`src/rtl/wb_forward_stage.sv`:
```
// wb_forward_stage: writeback mux with load formatting, plus a forwarding
// lookup for two source registers.
//
// Optional feature: define WB_HIST_FWD_EN to add a HIST_DEPTH-entry history
// of retired writebacks that the lookups also search. Without the macro the
// block is purely combinational, and stall/flush have no effect.
//
// Ports:
//   clk, rst            clock, async active-high reset (history only)
//   stall, flush        hold / invalidate history
//   MEM_WB_*            writeback-stage inputs (rd, RegWrite, Mem2Reg,
//                       ALU result, PC link value, raw load word, funct3,
//                       load byte offset)
//   ID_rs1, ID_rs2      source registers to look up
//   WB_rd, WB_RegWrite, WB_wdata   regfile write port (combinational)
//   fwd_rs{1,2}_hit/_data          forwarding results (combinational)
module wb_forward_stage #(
    parameter int unsigned XLEN       = 32,
    parameter int unsigned RADDR      = 5,
    parameter int unsigned HIST_DEPTH = 2
) (
    input  logic             clk,
    input  logic             rst,
    input  logic             stall,
    input  logic             flush,
    input  logic [RADDR-1:0] MEM_WB_rd,
    input  logic             MEM_WB_RegWrite,
    input  logic [1:0]       MEM_WB_Mem2Reg,
    input  logic [XLEN-1:0]  MEM_WB_ALU_Result,
    input  logic [XLEN-1:0]  MEM_WB_PC,
    input  logic [XLEN-1:0]  MEM_WB_ReadData,
    input  logic [2:0]       MEM_WB_funct3,
    input  logic [1:0]       MEM_WB_addr_lo,
    input  logic [RADDR-1:0] ID_rs1,
    input  logic [RADDR-1:0] ID_rs2,
    output logic [RADDR-1:0] WB_rd,
    output logic             WB_RegWrite,
    output logic [XLEN-1:0]  WB_wdata,
    output logic             fwd_rs1_hit,
    output logic [XLEN-1:0]  fwd_rs1_data,
    output logic             fwd_rs2_hit,
    output logic [XLEN-1:0]  fwd_rs2_data
);

    logic [7:0]      ld_byte;
    logic [15:0]     ld_half;
    logic [XLEN-1:0] ld_data;

    // Load lane select and extension
    always_comb begin
        ld_byte = 8'h00;
        ld_half = 16'h0000;
        ld_data = MEM_WB_ReadData;
        case (MEM_WB_addr_lo)
            2'd0:    ld_byte = MEM_WB_ReadData[7:0];
            2'd1:    ld_byte = MEM_WB_ReadData[15:8];
            2'd2:    ld_byte = MEM_WB_ReadData[23:16];
            default: ld_byte = MEM_WB_ReadData[31:24];
        endcase
        ld_half = MEM_WB_addr_lo[1] ? MEM_WB_ReadData[31:16] : MEM_WB_ReadData[15:0];
        case (MEM_WB_funct3)
            3'b000:  ld_data = XLEN'($signed(ld_byte));
            3'b001:  ld_data = XLEN'($signed(ld_half));
            3'b010:  ld_data = XLEN'($signed(MEM_WB_ReadData[31:0]));
            3'b100:  ld_data = XLEN'(ld_byte);
            3'b101:  ld_data = XLEN'(ld_half);
            default: ld_data = MEM_WB_ReadData;
        endcase
    end

    // Writeback source select
    always_comb begin
        WB_wdata = MEM_WB_ALU_Result;
        case (MEM_WB_Mem2Reg)
            2'b01:   WB_wdata = ld_data;
            2'b10:   WB_wdata = MEM_WB_PC;
            default: WB_wdata = MEM_WB_ALU_Result;
        endcase
    end

    // x0 is never written
    assign WB_rd       = MEM_WB_rd;
    assign WB_RegWrite = MEM_WB_RegWrite && (MEM_WB_rd != '0);

`ifdef WB_HIST_FWD_EN
    logic             hist_valid [HIST_DEPTH];
    logic [RADDR-1:0] hist_rd    [HIST_DEPTH];
    logic [XLEN-1:0]  hist_data  [HIST_DEPTH];

    // History shift register; entry 0 is the newest
    always_ff @(posedge clk or posedge rst) begin
        if (rst) begin
            for (int i = 0; i < int'(HIST_DEPTH); i++) begin
                hist_valid[i] <= 1'b0;
                hist_rd[i]    <= '0;
                hist_data[i]  <= '0;
            end
        end else if (flush) begin
            for (int i = 0; i < int'(HIST_DEPTH); i++) begin
                hist_valid[i] <= 1'b0;
            end
        end else if (!stall) begin
            for (int i = int'(HIST_DEPTH) - 1; i > 0; i--) begin
                hist_valid[i] <= hist_valid[i-1];
                hist_rd[i]    <= hist_rd[i-1];
                hist_data[i]  <= hist_data[i-1];
            end
            hist_valid[0] <= WB_RegWrite;
            hist_rd[0]    <= WB_rd;
            hist_data[0]  <= WB_wdata;
        end
    end
`else
    wire unused_hist_inputs = ^{clk, rst, stall, flush};
`endif

    // Returns {hit, data}; scanned oldest-first so younger sources overwrite
    function automatic logic [XLEN:0] lookup(input logic [RADDR-1:0] rs);
        logic [XLEN:0] r;
        r = '0;
`ifdef WB_HIST_FWD_EN
        for (int i = int'(HIST_DEPTH) - 1; i >= 0; i--) begin
            if (hist_valid[i] && (hist_rd[i] == rs)) r = {1'b1, hist_data[i]};
        end
`endif
        if (WB_RegWrite && (WB_rd == rs)) r = {1'b1, WB_wdata};
        if (rs == '0) r = '0;
        return r;
    endfunction

    assign {fwd_rs1_hit, fwd_rs1_data} = lookup(ID_rs1);
    assign {fwd_rs2_hit, fwd_rs2_data} = lookup(ID_rs2);

endmodule

```
`config.mk`:
```
export PLATFORM = ihp-sg13g2
export DESIGN_NAME = wb_forward_stage
export DESIGN_NICKNAME = d
export VERILOG_FILES = /design/src/rtl/wb_forward_stage.sv
export SDC_FILE = /design/constraint.sdc
export NUM_CORES = 1
export LEC_CHECK = 0
export BUFFER_PORTS_ARGS = -buffer_cell sg13g2_buf_2
export CAP_MARGIN = 5
export CORE_UTILIZATION = 41
export DETAILED_ROUTE_END_ITERATION = 6
export GPL_ROUTABILITY_DRIVEN = 1
export PLACE_DENSITY = 0.85
export SLEW_MARGIN = 20
export SYNTH_ARGS = -nofsm -noshare
export SYNTH_HDL_FRONTEND = slang
export SYNTH_SLANG_ARGS = --single-unit
```
`constraint.sdc`:
```
create_clock -name vclk -period 1.2
set_clock_uncertainty 0.15 [all_clocks]
set_input_delay 0.06 -clock vclk [all_inputs]
set_output_delay 0.06 -clock vclk [all_outputs]
set_load 0.05 [all_outputs]
```
==> results summary, run 1 <==
The run stopped with a tool error. The stage where the run came to a stop is 5_1_grt. The tool reported: "[ERROR DPL-0038] Utilization greater than 100%, impossible to legalize". The die extent in x came out at 128 um. The last weighted congestion value of the routability-driven placer is 0.597. The largest net degree at the start of global routing came out at 9. In the synthesized netlist, the cells that appear most often are 47 x sg13g2_nor2b_1, 39 x sg13g2_nor2_1, 32 x sg13g2_nand2_1, 32 x sg13g2_o21ai_1, 30 x sg13g2_a221oi_1. The initial core utilization is 0.424. Yosys instantiated no cell more often than sg13g2_nor2b_1. The post-synth net total is 478. The number of buffers added on ports came out at 223. The Yosys step of the flow raised 0 warnings.

The mapped netlist covers 3560 sq um. The post-DP HPWL came out at 15.1 mm. In this run the core area contains 24 standard-cell rows. The gate count after technology mapping came out at 355. The register area share after synthesis is 0. The kind of endpoint with the least setup slack is a primary output. The largest total area in the synthesized netlist belongs to sg13g2_a221oi_1.

The mean post-synth cell area came out at 10.0 sq um. The count of pins on the block boundary came out at 227. When the global-route repair_timing finished, the worst setup path ended at fwd_rs1_data[26]. The area of placed instances is 6590 sq um. The vertical die dimension is 128 um.

The share of the synthesized area in the top cell type is 0.122. Counting distinct cell types in the post-synthesis netlist gives 27. By area the synthesized netlist is led by sg13g2_a221oi_1 12%, sg13g2_nor2b_1 12%, sg13g2_mux2_1 12%.

Once placement completed, the tool counted placed cells totaling 659.
## metrics by stage
| step | utilization | setup WS [ns] |
|---|---|---|
| after CTS | 0.938 | -0.0992 |
| after detailed placement | 0.784 | -0.247 |
| after global placement | 0.783 | -0.107 |
| after floorplan | - | -0.276 |
## timing repair
action | 4_1_cts
endpoints found under the setup margin | 96
setup buffers | 9
gates resized for setup | 181
hold buffers | 0
pin swaps | 29
## cells by family after synthesis
family | synth area share
mux | 0.128
buf+inv | 0.128
compound gates | 0.258
xor+xnor | 0.0408
simple gates | 0.446
==> run 2: changes to the inputs <==
Settings changed: CORE_UTILIZATION 41 to 35, PLACE_DENSITY 0.85 to not set, PLACE_DENSITY_LB_ADDON set to 0.15.
==> run 2 against run 1 <==
The flow now finishes, with violations (setup timing). Synthesized area is the same. Synthesized cell count did not move.
==> results summary, run 2 <==
By instance count, the leading cell after synthesis is sg13g2_nor2b_1. By area, the combinational part of the netlist is dominated by simple AND/OR/NAND/NOR gates. For this design the ratio of total power to cell area is 175 nW/um^2. The share of the cycle needed by the critical path after routing came out at 1.16.

Internal power comes to 0.000735 W. The mean post-synth cell area is 10.0 sq um. The worst voltage drop across the vdd grid came out at 2.32 mV. The via count is 4071. The distinct cell type count of the synthesized netlist came out at 27. The count of pins on the block boundary is 227. The worst hold margin is 0.203 ns. The Metal4 wire length is 1.96 mm.

For the pin with the worst max-slew slack, the measured transition is 0.248 ns. Summed over all combinational cells, the power is 0.00144 W. The relative slew slack is 0.901.

The top cell types in the final layout, fill and taps aside, are 166 x sg13g2_buf_2, 103 x sg13g2_buf_8, 56 x sg13g2_buf_1, 47 x sg13g2_nor2b_2, 32 x sg13g2_o21ai_1. The share of synthesized area in the top cell type comes to 0.122. The layout has 0 clock buffers. The floorplan step defined a core boundary enclosing 9860 sq um. The beginning of the worst hold path is MEM_WB_rd[3]. The non-filler instance count after layout came out at 668. The checks that failed: setup timing. The most critical setup path has its startpoint at MEM_WB_Mem2Reg[1]. The analysis attributes to cell leakage a power of 224 nW. The count of pins over their slew limit is 0. The count of sequential standard cells came out at 0.

The critical path ends at fwd_rs2_data[26]. The hold buffer count at cts is 0. The number of max-fanout violations in the final report is 0. For this run, the share of the core covered by cells in the final layout is 0.838. Power attributed to sequential cells is 0 W.

The initialized floorplan defines 26 standard-cell rows. The run finished, with violations left. The via count of the first global-routing pass came out at 3710.

The total of max-cap violations is 0. In the post-route analysis, the smallest setup slack over all paths is -0.189 ns. The antenna cell count came out at 0.

Counting I/O delays and the setup requirement, the final critical path takes 1.39 ns. The cell repeated most along the worst path is sg13g2_buf_8. The pre-antenna-repair detailed-routing pass consisted of 5 iterations. The setup path with the least slack is of type in -> out. The gate count after technology mapping is 355. The final-stage net count came out at 793.

For this run, the slowest stage of the critical path takes 0.20 ns. The global router's overall resource usage came out at 0.133. The critical path required time came out at 0.99 ns. The number of nets handed over by synthesis was 478. The die covers 18500 sq um. The switching power summed over all nets came out at 0.000707 W. The number of remaining DRC errors came out at 0. The area of placed instances came out at 6570 sq um. The post-synthesis to final-layout area growth is 132%. The share of the Yosys chip area taken by registers is 0.

The number of placed instances with taps included came out at 654. The worst setup path is captured at a primary output. On the critical path, the stage with the largest delay is an instance of sg13g2_nor2b_2. The via count normalized by instance count is 6.09. Detailed routing placed a total of 8.69 mm of wire on Metal3. The last weighted congestion value of the routability-driven placer came out at 0.605. The critical path goes through buf_2 -> nand2b_2 -> nor3_1 -> nand2_2 -> buf_8 -> o21ai_1 -> nor2b_2 -> buf_8.

The largest part of the power goes to combinational cells. Leaving out fill and tap cells, the most frequent cell in the layout is sg13g2_buf_2. The first routing iteration left 512 violations.

The final antenna-violating net count is 0. The area of all placed cells without fillers is 8260 sq um. The tap cell instance count came out at 0. The number of endpoints with negative hold slack in the final report is 0. The maximum net fanout on the critical path is 8. The global-route wire length before repair is 27.4 mm. The simple-gate portion of the synthesized area came out at 0.446. The maximum operating frequency is 720 MHz. The total overflow left after global routing is 0. The register area came out at 0 sq um. The vertical die dimension is 136 um. The proportion of layout cells with a drive suffix above 1 is 0.575. Setup repair after global routing could not meet its margin everywhere.

The area of the mapped netlist is 3560 sq um. Ranked by total cell area, the synthesized netlist is headed by sg13g2_a221oi_1 12%, sg13g2_nor2b_1 12%, sg13g2_mux2_1 12%. Before CTS, the worst setup slack after placement is -0.150 ns. Summed over all instances, the cell type with the most area after synthesis is sg13g2_a221oi_1. The largest net degree at the start of global routing came out at 9. The post-DP HPWL came out at 14.5 mm. The final setup violation count is 90. The final wirelength is 21.6 mm. The die extent in x is 136 um. The initial core utilization came out at 0.361.

The post-synthesis compound-gate area fraction was 0.258. The switching share of total power is 0.490. The number of buffers added on ports is 223. The post-synthesis share of cell area spent on xor and xnor gates is 0.0408. The count of warnings emitted by yosys is 0.

In the synthesized netlist, the cells that appear most often are 47 x sg13g2_nor2b_1, 39 x sg13g2_nor2_1, 32 x sg13g2_nand2_1, 32 x sg13g2_o21ai_1, 30 x sg13g2_a221oi_1. After detailed routing, the average wire length per cell comes to 32.3 um. STA classifies the critical path startpoint as a primary input. The data arrival time of the critical path came out at 1.18 ns. The portion of netlist area occupied by mux cells came out at 0.128. The sum of routed wire segments on Metal2 came out at 10.9 mm. The min-delay analysis places its worst path in the category in -> out.

The initial antenna violation count is 0. The share of power burned in registers came out at 0. The combinational power share came out at 1.000.
run 2: cell counts after synthesis:
No cell type changed its count.
run 2: area by class of cell:
| cell class | instances | area [sq um] |
|---|---|---|
| fill | 355 | 1590 |
| inverter | 17 | 112 |
| multi-input combinational | 301 | 3390 |
| timing repair buffer | 350 | 4770 |
run 2: layer usage:
metal,GRT usage,up-vias,part of all wire
Metal3,0.188,289,0.40
Metal4,0.00588,6,0.091
Metal1,-,1858,-
Metal2,0.359,1918,0.51
Metal5,0,-,0.00032
run 2: kinds of logic after synthesis:
kind of cell    after synthesis
compound gates               82
buf+inv                      54
simple gates                185
xor+xnor                     10
mux                          24
run 2: power groups by stage:
stage	clock [W]	combinational, W	sequential, W
global route	0	0.00151	0
detailed placement	0	0.00112	0
CTS	0	0.00129	0
global placement	0	0.00111	0
floorplan	0	0.000717	0
run 2: through the flow:
stage | TNS (ns) | power [W]
2_1_floorplan | -10.16 | 0.000717
3_3_place_gp | -6.79 | 0.00111
3_5_place_dp | -8.93 | 0.00112
4_1_cts | -2.15 | 0.00129
5_1_grt | -14.97 | 0.00151
6_report | -7.65 | 0.00144
run 2: worst min-delay path by stage:
stage,endpoint,cells after the start
2_1_floorplan,WB_RegWrite,1
5_1_grt,WB_rd[3],2
3_3_place_gp,WB_rd[3],2
4_1_cts,WB_rd[3],2
6_report,WB_rd[3],2
3_5_place_dp,WB_rd[3],2
run 2: critical path, delay by kind of cell:
kind	cells	cell delay, ns
AO/OA/AOI/OAI	1	0.11
buffers and inverters	3	0.34
AND/OR/NAND/NOR	4	0.67
run 2: repair_timing:
item | 4_1_cts | 5_1_grt
pin swaps | 21 | 20
resized for setup | 180 | 62
setup endpoints to repair | 94 | 98
setup buffers | 2 | 12
gates cloned | 0 | 0
No activity file was read; power rests on OpenSTA's default activity.
==> run 3: changes to the inputs <==
Settings changed: BUFFER_PORTS_ARGS -buffer_cell sg13g2_buf_2 to not set, DONT_BUFFER_PORTS set to 1, SKIP_LAST_GASP set to 1.
==> run 3 against run 2 <==
Cell area decreased by 24%. Core utilization decreased by 20 points. First-iteration DRC count decreased by 63%. Via count decreased by 28%. Largest cell class is now multi-input combinational cells. Sequential share of layout area unchanged. Setup slack improved by 0.19 ns. Count of clock-buffer cells in the layout unchanged. Non-clock buffer count decreased by 188. Global-route usage decreased by 2.7 points. Flip-flop and latch count unchanged. The flow still finishes with violations (setup timing).
==> results summary, run 3 (synthesis gave the netlist of run 2 again) <==
The endpoint type of the worst setup path is a primary output. Timing would allow up to 832 MHz. The initial antenna violation count came out at 0. Before antenna repair, the detailed router went through 4 iterations. Leaving out fill and tap cells, the most frequent cells in the layout are 89 x sg13g2_buf_8, 47 x sg13g2_nor2b_2, 32 x sg13g2_o21ai_1, 31 x sg13g2_buf_1, 30 x sg13g2_a221oi_1. The final reports fail on setup timing.

The count of pins on the block boundary came out at 227. The final setup violation count came out at 1. The number of max-fanout violations in the final report is 0.

The worst voltage drop across the vdd grid came out at 3.39 mV. The placeable core area is 9860 sq um. The transition time at the pin with the least slew margin is 0.239 ns.

The worst-path cell with the longest stage delay is sg13g2_mux4_1. The minimum clock period came out at 1.20 ns. The count of buffer and inverter cells on the critical path is 2. The post-DP HPWL came out at 13.5 mm.

The kind of cell adding the most delay to the critical path is multiplexers. The most frequent standard cell in the layout excluding fill and tap cells is sg13g2_buf_8. Measured on the finished design, the core utilization comes to 0.635.

The worst setup path is of the in -> out kind. The initial core utilization came out at 0.361. The run finished, with violations left.

On the worst path, the slowest cell contributes a delay of 0.21 ns. The global router's overall resource usage came out at 0.106. In this run the remaining antenna-violating nets after routing total 0. The via count of the first global-routing pass is 2865. The critical path required time came out at 0.99 ns.

The share of total power dissipated in sequential elements is 0. The number of buffers added on ports is 0. The post-synthesis to final-layout area growth came out at 75.7%. The total of max-cap violations is 0. There are 0 flip-flops and latches. The layout has 0 clock buffers. The instance count on the critical path is 7. The congestion estimate from routability-driven global placement came to 0.604. The combinational power share came out at 1.000. Hold is met by 0.226 ns. The antenna cell count is 0. The flip-flop and latch power is 0 W. In this run the worst path has a maximum fanout of 20. Traced cell by cell, the critical path runs through mux4_1 -> mux2_1 -> nand2_2 -> buf_8 -> o21ai_1 -> nor2b_2 -> buf_8. The switching share of total power came out at 0.503.

Of the cells placed in the final design, the portion with a size suffix greater than 1 is 0.425. The relative slew slack is 0.904. The number of endpoints with negative hold slack in the final report came out at 0. The tap cell instance count came out at 0. In this run the power density over the cells is 161 nW/um^2.

Setup repair after global routing could not meet its margin everywhere. The DRC violation total after the first TritonRoute iteration came out at 190. The global-route wire length before repair came out at 21.9 mm. The tightest min-delay check is of the in -> out type. Summing all flip-flop and latch instances after layout gives 0 sq um. Per report_power, the top consumer among the power groups is combinational cells. For this run, design rule violations remaining after detail routing come to 0.

The via count normalized by instance count came out at 6.07. The area of the die is 18500 sq um. From bottom edge to top edge, the die measures 136 um.

The via count is 2914. For the worst setup path, the data arrival time is 0.99 ns. The final worst setup slack is -0.00222 ns.

The switching power summed over all nets came out at 0.000507 W. The total overflow reported by the global router is 0. The critical path ends at fwd_rs2_data[26]. The floorplan row count is 26.

The count of pins over their slew limit is 0. The most critical setup path has its startpoint at MEM_WB_addr_lo[1]. The largest net degree at the start of global routing is 71. The sum of routed wire segments on Metal2 is 7.86 mm. The die is 136 um wide. Summed over all cells, the static leakage comes to 307 nW.

The cell that appears most often on the critical path is sg13g2_buf_8. The final-stage net count came out at 605. The internal power summed over all cells came out at 0.000500 W. The worst setup path is launched from a primary input. In the finished design, the share of the clock period the worst path needs comes to 1.00. The average wire length per cell after detail routing is 32.4 um. The combinational group power is 0.00101 W. After detailed routing, the total wire length is 15.6 mm. The wire length on Metal3 is 7.33 mm. The routed design uses 378 um of Metal4 wire.
[run 3: metrics by stage]
stage	setup TNS [ns]	area, sq um	power, W	cells	setup slack, ns
2_1_floorplan	-10.16	3960	0.000717	355	-0.276
3_3_place_gp	-0.0152	6060	0.000945	469	-0.00580
3_5_place_dp	-0.221	6060	0.000957	469	-0.0513
4_1_cts	-0.0160	6140	0.000985	474	-0.00672
5_1_grt	-1.83	6260	0.00106	480	-0.0660
6_report	-0.00222	6260	0.00101	480	-0.00222
[run 3: layout make-up]
type	instances	area, sq um
Fill cell	523	3600
Inverter	17	96.2
Multi-Input combinational cell	301	3350
Timing Repair Buffer	162	2810
[run 3: what timing repair did]
action | 4_1_cts | 5_1_grt
hold buffers | 5 | 0
gates resized for setup | 1 | 18
hold endpoints to repair | 5 | 0
setup buffers | 0 | 6
endpoints found under the setup margin | 13 | 75
gates cloned | 0 | 0
pin swaps | 0 | 20
[run 3: layer usage]
metal	global-route usage	part of all wire	up-vias
Metal1	-	-	1480
Metal2	0.255	0.50	1358
Metal3	0.177	0.47	76
Metal4	0	0.024	0
Metal5	0	0	-
[run 3: power by group through the flow]
stage	registers, W	clock network, W	logic [W]
2_1_floorplan	0	0	0.000717
3_3_place_gp	0	0	0.000945
3_5_place_dp	0	0	0.000957
4_1_cts	0	0	0.000985
5_1_grt	0	0	0.00106
[run 3: worst min-delay path by stage]
stage                                from     endpoint  slack, ns  cells past startpoint
after floorplan           MEM_WB_RegWrite  WB_RegWrite       0.10                      1
after global placement       MEM_WB_rd[1]     WB_rd[1]      -0.03                      0
after detailed placement     MEM_WB_rd[1]     WB_rd[1]      -0.03                      0
after CTS                 MEM_WB_RegWrite  WB_RegWrite       0.23                      2
after global routing      MEM_WB_RegWrite  WB_RegWrite       0.24                      2
final                     MEM_WB_RegWrite  WB_RegWrite       0.23                      2
==> run 4: changes to the inputs <==
Settings changed: ABC_AREA set to 1, CORE_AREA set to 18 18 109 112, CORE_UTILIZATION 35 to not set, DIE_AREA set to 0 0 127 130, SKIP_LAST_GASP 1 to not set.
==> run 4 against run 3 <==
The flow now finishes without violations. Critical path depth increased by 3. Die area decreased by 11%. Highest routed layer unchanged. Core utilization increased by 3.2 points. Flip-flop and latch count unchanged. Total power decreased by 14%. Worst hold slack about the same. Synthesized cell count decreased by 7.6%. Cell area decreased by 12%. Fmax increased by 3.6%. Non-clock buffer count decreased by 17.
==> results summary, run 4 <==
The non-filler instance count after layout came out at 443. The combinational power share is 1.000. The minimum clock period is 1.16 ns.

The library cell used most frequently in the layout, excluding fill and tap cells, is sg13g2_nand2_1. The summed negative setup slack over all endpoints came out at 0 ns. The initialized floorplan defines 24 standard-cell rows. The number of antenna diodes in the final layout is 0. The average wire length per cell after detail routing came out at 31.7 um. In the post-synthesis netlist, the cell with the most instances is sg13g2_nand2_1. Compared with the post-synthesis result, the final layout area differs by 88.2%. The power density relative to cell area is 159 nW/um^2. The worst voltage drop across the vdd grid is 4.14 mV. The switching share of total power is 0.616. The global router's overall resource usage is 0.108.

The via count normalized by instance count is 6.01. The transition time at the pin with the least slew margin came out at 0.238 ns. The dominant power group in this design is combinational cells. The largest net degree at the start of global routing is 29.

The count of warnings emitted by yosys is 0. The area of the mapped netlist came out at 2910 sq um. The relative slew slack is 0.905. The number of different library cells used by synthesis comes to 26. The launch point of the worst path is MEM_WB_addr_lo[0]. The tap cell instance count is 0.

The top cell type by total area after synthesis is sg13g2_nand2_1. The placeable core area is 8230 sq um. The gate count after technology mapping is 328. The final core utilization came out at 0.666. The run finished with clean final reports.

The worst setup path is captured at a primary output. The final wirelength came out at 14.0 mm. The largest individual stage delay along the critical path comes from the cell sg13g2_a21oi_2.

The setup slack at placement is 0.00968 ns. For this design the total switching power over the nets is 0.000536 W. The leakage power is 234 nW. The number of endpoints with negative hold slack in the final report came out at 0.

The commonest cells after synthesis are 100 x sg13g2_nand2_1, 57 x sg13g2_a21oi_1, 40 x sg13g2_a22oi_1. In the final layout, the share of cells above drive strength 1 is 0.485. The initial core utilization is 0.354. The internal power summed over all cells is 0.000334 W. The vertical die dimension is 130 um. Counting stages on the worst path, the most repeated cell is sg13g2_buf_1. The congestion estimate from routability-driven global placement came to 0.619.

The mean post-synth cell area came out at 8.88 sq um. In the layout the commonest cells are 75 x sg13g2_nand2_1, 69 x sg13g2_buf_8, 50 x sg13g2_a21oi_2, 40 x sg13g2_a22oi_1, 28 x sg13g2_buf_4. Per report_power, the Combinational row totals 0.000870 W. The via count is 2662.

Once detailed placement completed, the half-perimeter wirelength came to 12.1 mm. The register area came out at 0 sq um. The area of the die came out at 16500 sq um. The number of placed instances with taps included came out at 430. The count of pins over their slew limit is 0. The final worst setup slack is 0.0392 ns. For the sequential group, total power comes out at 0 W. The die is 127 um wide. The total of max-cap violations is 0. STA classifies the critical path startpoint as a primary input. The via count of the first global-routing pass came out at 2618. The final-stage net count is 568. The number of fillers in the final layout is 470.

In this run the worst hold path is classified as in -> out. The count of clock-net buffers in the final layout is 0. The maximum single-stage delay on the critical path is 0.14 ns.

The count of sequential standard cells came out at 0. The maximum net fanout on the critical path came out at 5. The count of pins on the block boundary is 227. The critical path required time is 0.99 ns.

For this run the aggregate overflow at the end of global routing stands at 0. Yosys attributes the largest share of cell area to sg13g2_nand2_1 25%, sg13g2_a21oi_1 18%, sg13g2_a22oi_1 15%. Synthesis produced a netlist with a net count of 451. The final setup violation count is 0. The register area share after synthesis came out at 0.

The data arrival time of the critical path came out at 0.95 ns. The initial antenna violation count was 0. The share of power burned in registers came out at 0. The global-route wire length before repair is 19.9 mm. The number of remaining DRC errors is 0. The number of max-fanout violations in the final report came to 0.

The share of the cycle needed by the critical path after routing is 0.967. The critical path goes through inv_8 -> nor2_2 -> inv_4 -> a21oi_2 -> buf_1 -> nand2_1 -> a21oi_1 -> o21ai_1 -> buf_1 -> buf_8. The share of the synthesized area in the top cell type came out at 0.249.

Following the worst setup path forward leads to its endpoint at WB_wdata[1]. The DRC violation total after the first TritonRoute iteration is 176. The critical path is of the in -> out type. Port buffering added 0 buffers.

The detail route stage leaves a number of antenna-violating nets equal to 0. The maximum operating frequency is 861 MHz. The total iterations of the first detailed-routing run is 4.
-- run 4: changes by cell type in the layout (fill, tap and decap cells not counted), moves of 23 or more --
cell             delta
sg13g2_a21oi_2     +50
sg13g2_nand2_1     +47
sg13g2_a22oi_1     +34
sg13g2_a221oi_1    -30
sg13g2_mux2_1      -23
sg13g2_nor2b_2     -44
-- run 4: cell families (layout without fill, tap and decap cells) --
| kind of cell | count (synthesis) | in the layout | share of synthesized area |
|---|---|---|---|
| xor gates and xnor gates | 10 | 10 | 0.0498 |
| AOI/OAI and AO/OA | 120 | 120 | 0.401 |
| buffers and inverters | 46 | 161 | 0.135 |
| and+or+nand+nor | 152 | 152 | 0.414 |
-- run 4: worst max-delay path, delay by kind of cell --
family | cells | cell delay (ns)
AND/OR/NAND/NOR | 2 | 0.14
buffers and inverters | 5 | 0.36
AO/OA/AOI/OAI | 3 | 0.39
-- run 4: worst min-delay path by stage --
stage,start,to,cells past startpoint
after global placement,MEM_WB_rd[2],WB_rd[2],0
final,MEM_WB_RegWrite,WB_RegWrite,2
after detailed placement,MEM_WB_rd[2],WB_rd[2],0
after floorplan,MEM_WB_RegWrite,WB_RegWrite,1
after global routing,MEM_WB_RegWrite,WB_RegWrite,2
after CTS,MEM_WB_RegWrite,WB_RegWrite,2
-- run 4: layout make-up --
type / count / area [sq um] / area share
Timing Repair Buffer: 145 / 2460 / 0.448
Multi-Input combinational cell: 282 / 2910 / 0.531
Inverter: 16 / 112 / 0.0205
-- run 4: power by group through the flow --
stage,clock [W],combinational [W],sequential [W]
after floorplan,0,0.000531,0
after global placement,0,0.000779,0
after detailed placement,0,0.000792,0
after CTS,0,0.000819,0
after global routing,0,0.000922,0
-- run 4: what timing repair did --
item,in CTS,in global routing
hold buffers,5,0
setup endpoints to repair,0,97
endpoints found under the hold margin,5,0
setup buffers,0,8
resized for setup,0,48
-- run 4: metrics by stage --
stage          hold slack, ns  cell area [sq um]  power, W
2_1_floorplan           0.101               3240  0.000531
3_3_place_gp          -0.0297               5150  0.000779
3_5_place_dp          -0.0297               5150  0.000792
4_1_cts                 0.229               5240  0.000819
5_1_grt                 0.233               5480  0.000922
6_report                0.226               5480  0.000870
-- run 4: metal layers --
metal,routed length [um],track usage,vias to the layer above
Metal5,0,0,-
Metal4,445,0.00279,0
Metal3,6450,0.174,84
Metal2,7140,0.262,1219
Metal1,-,-,1359
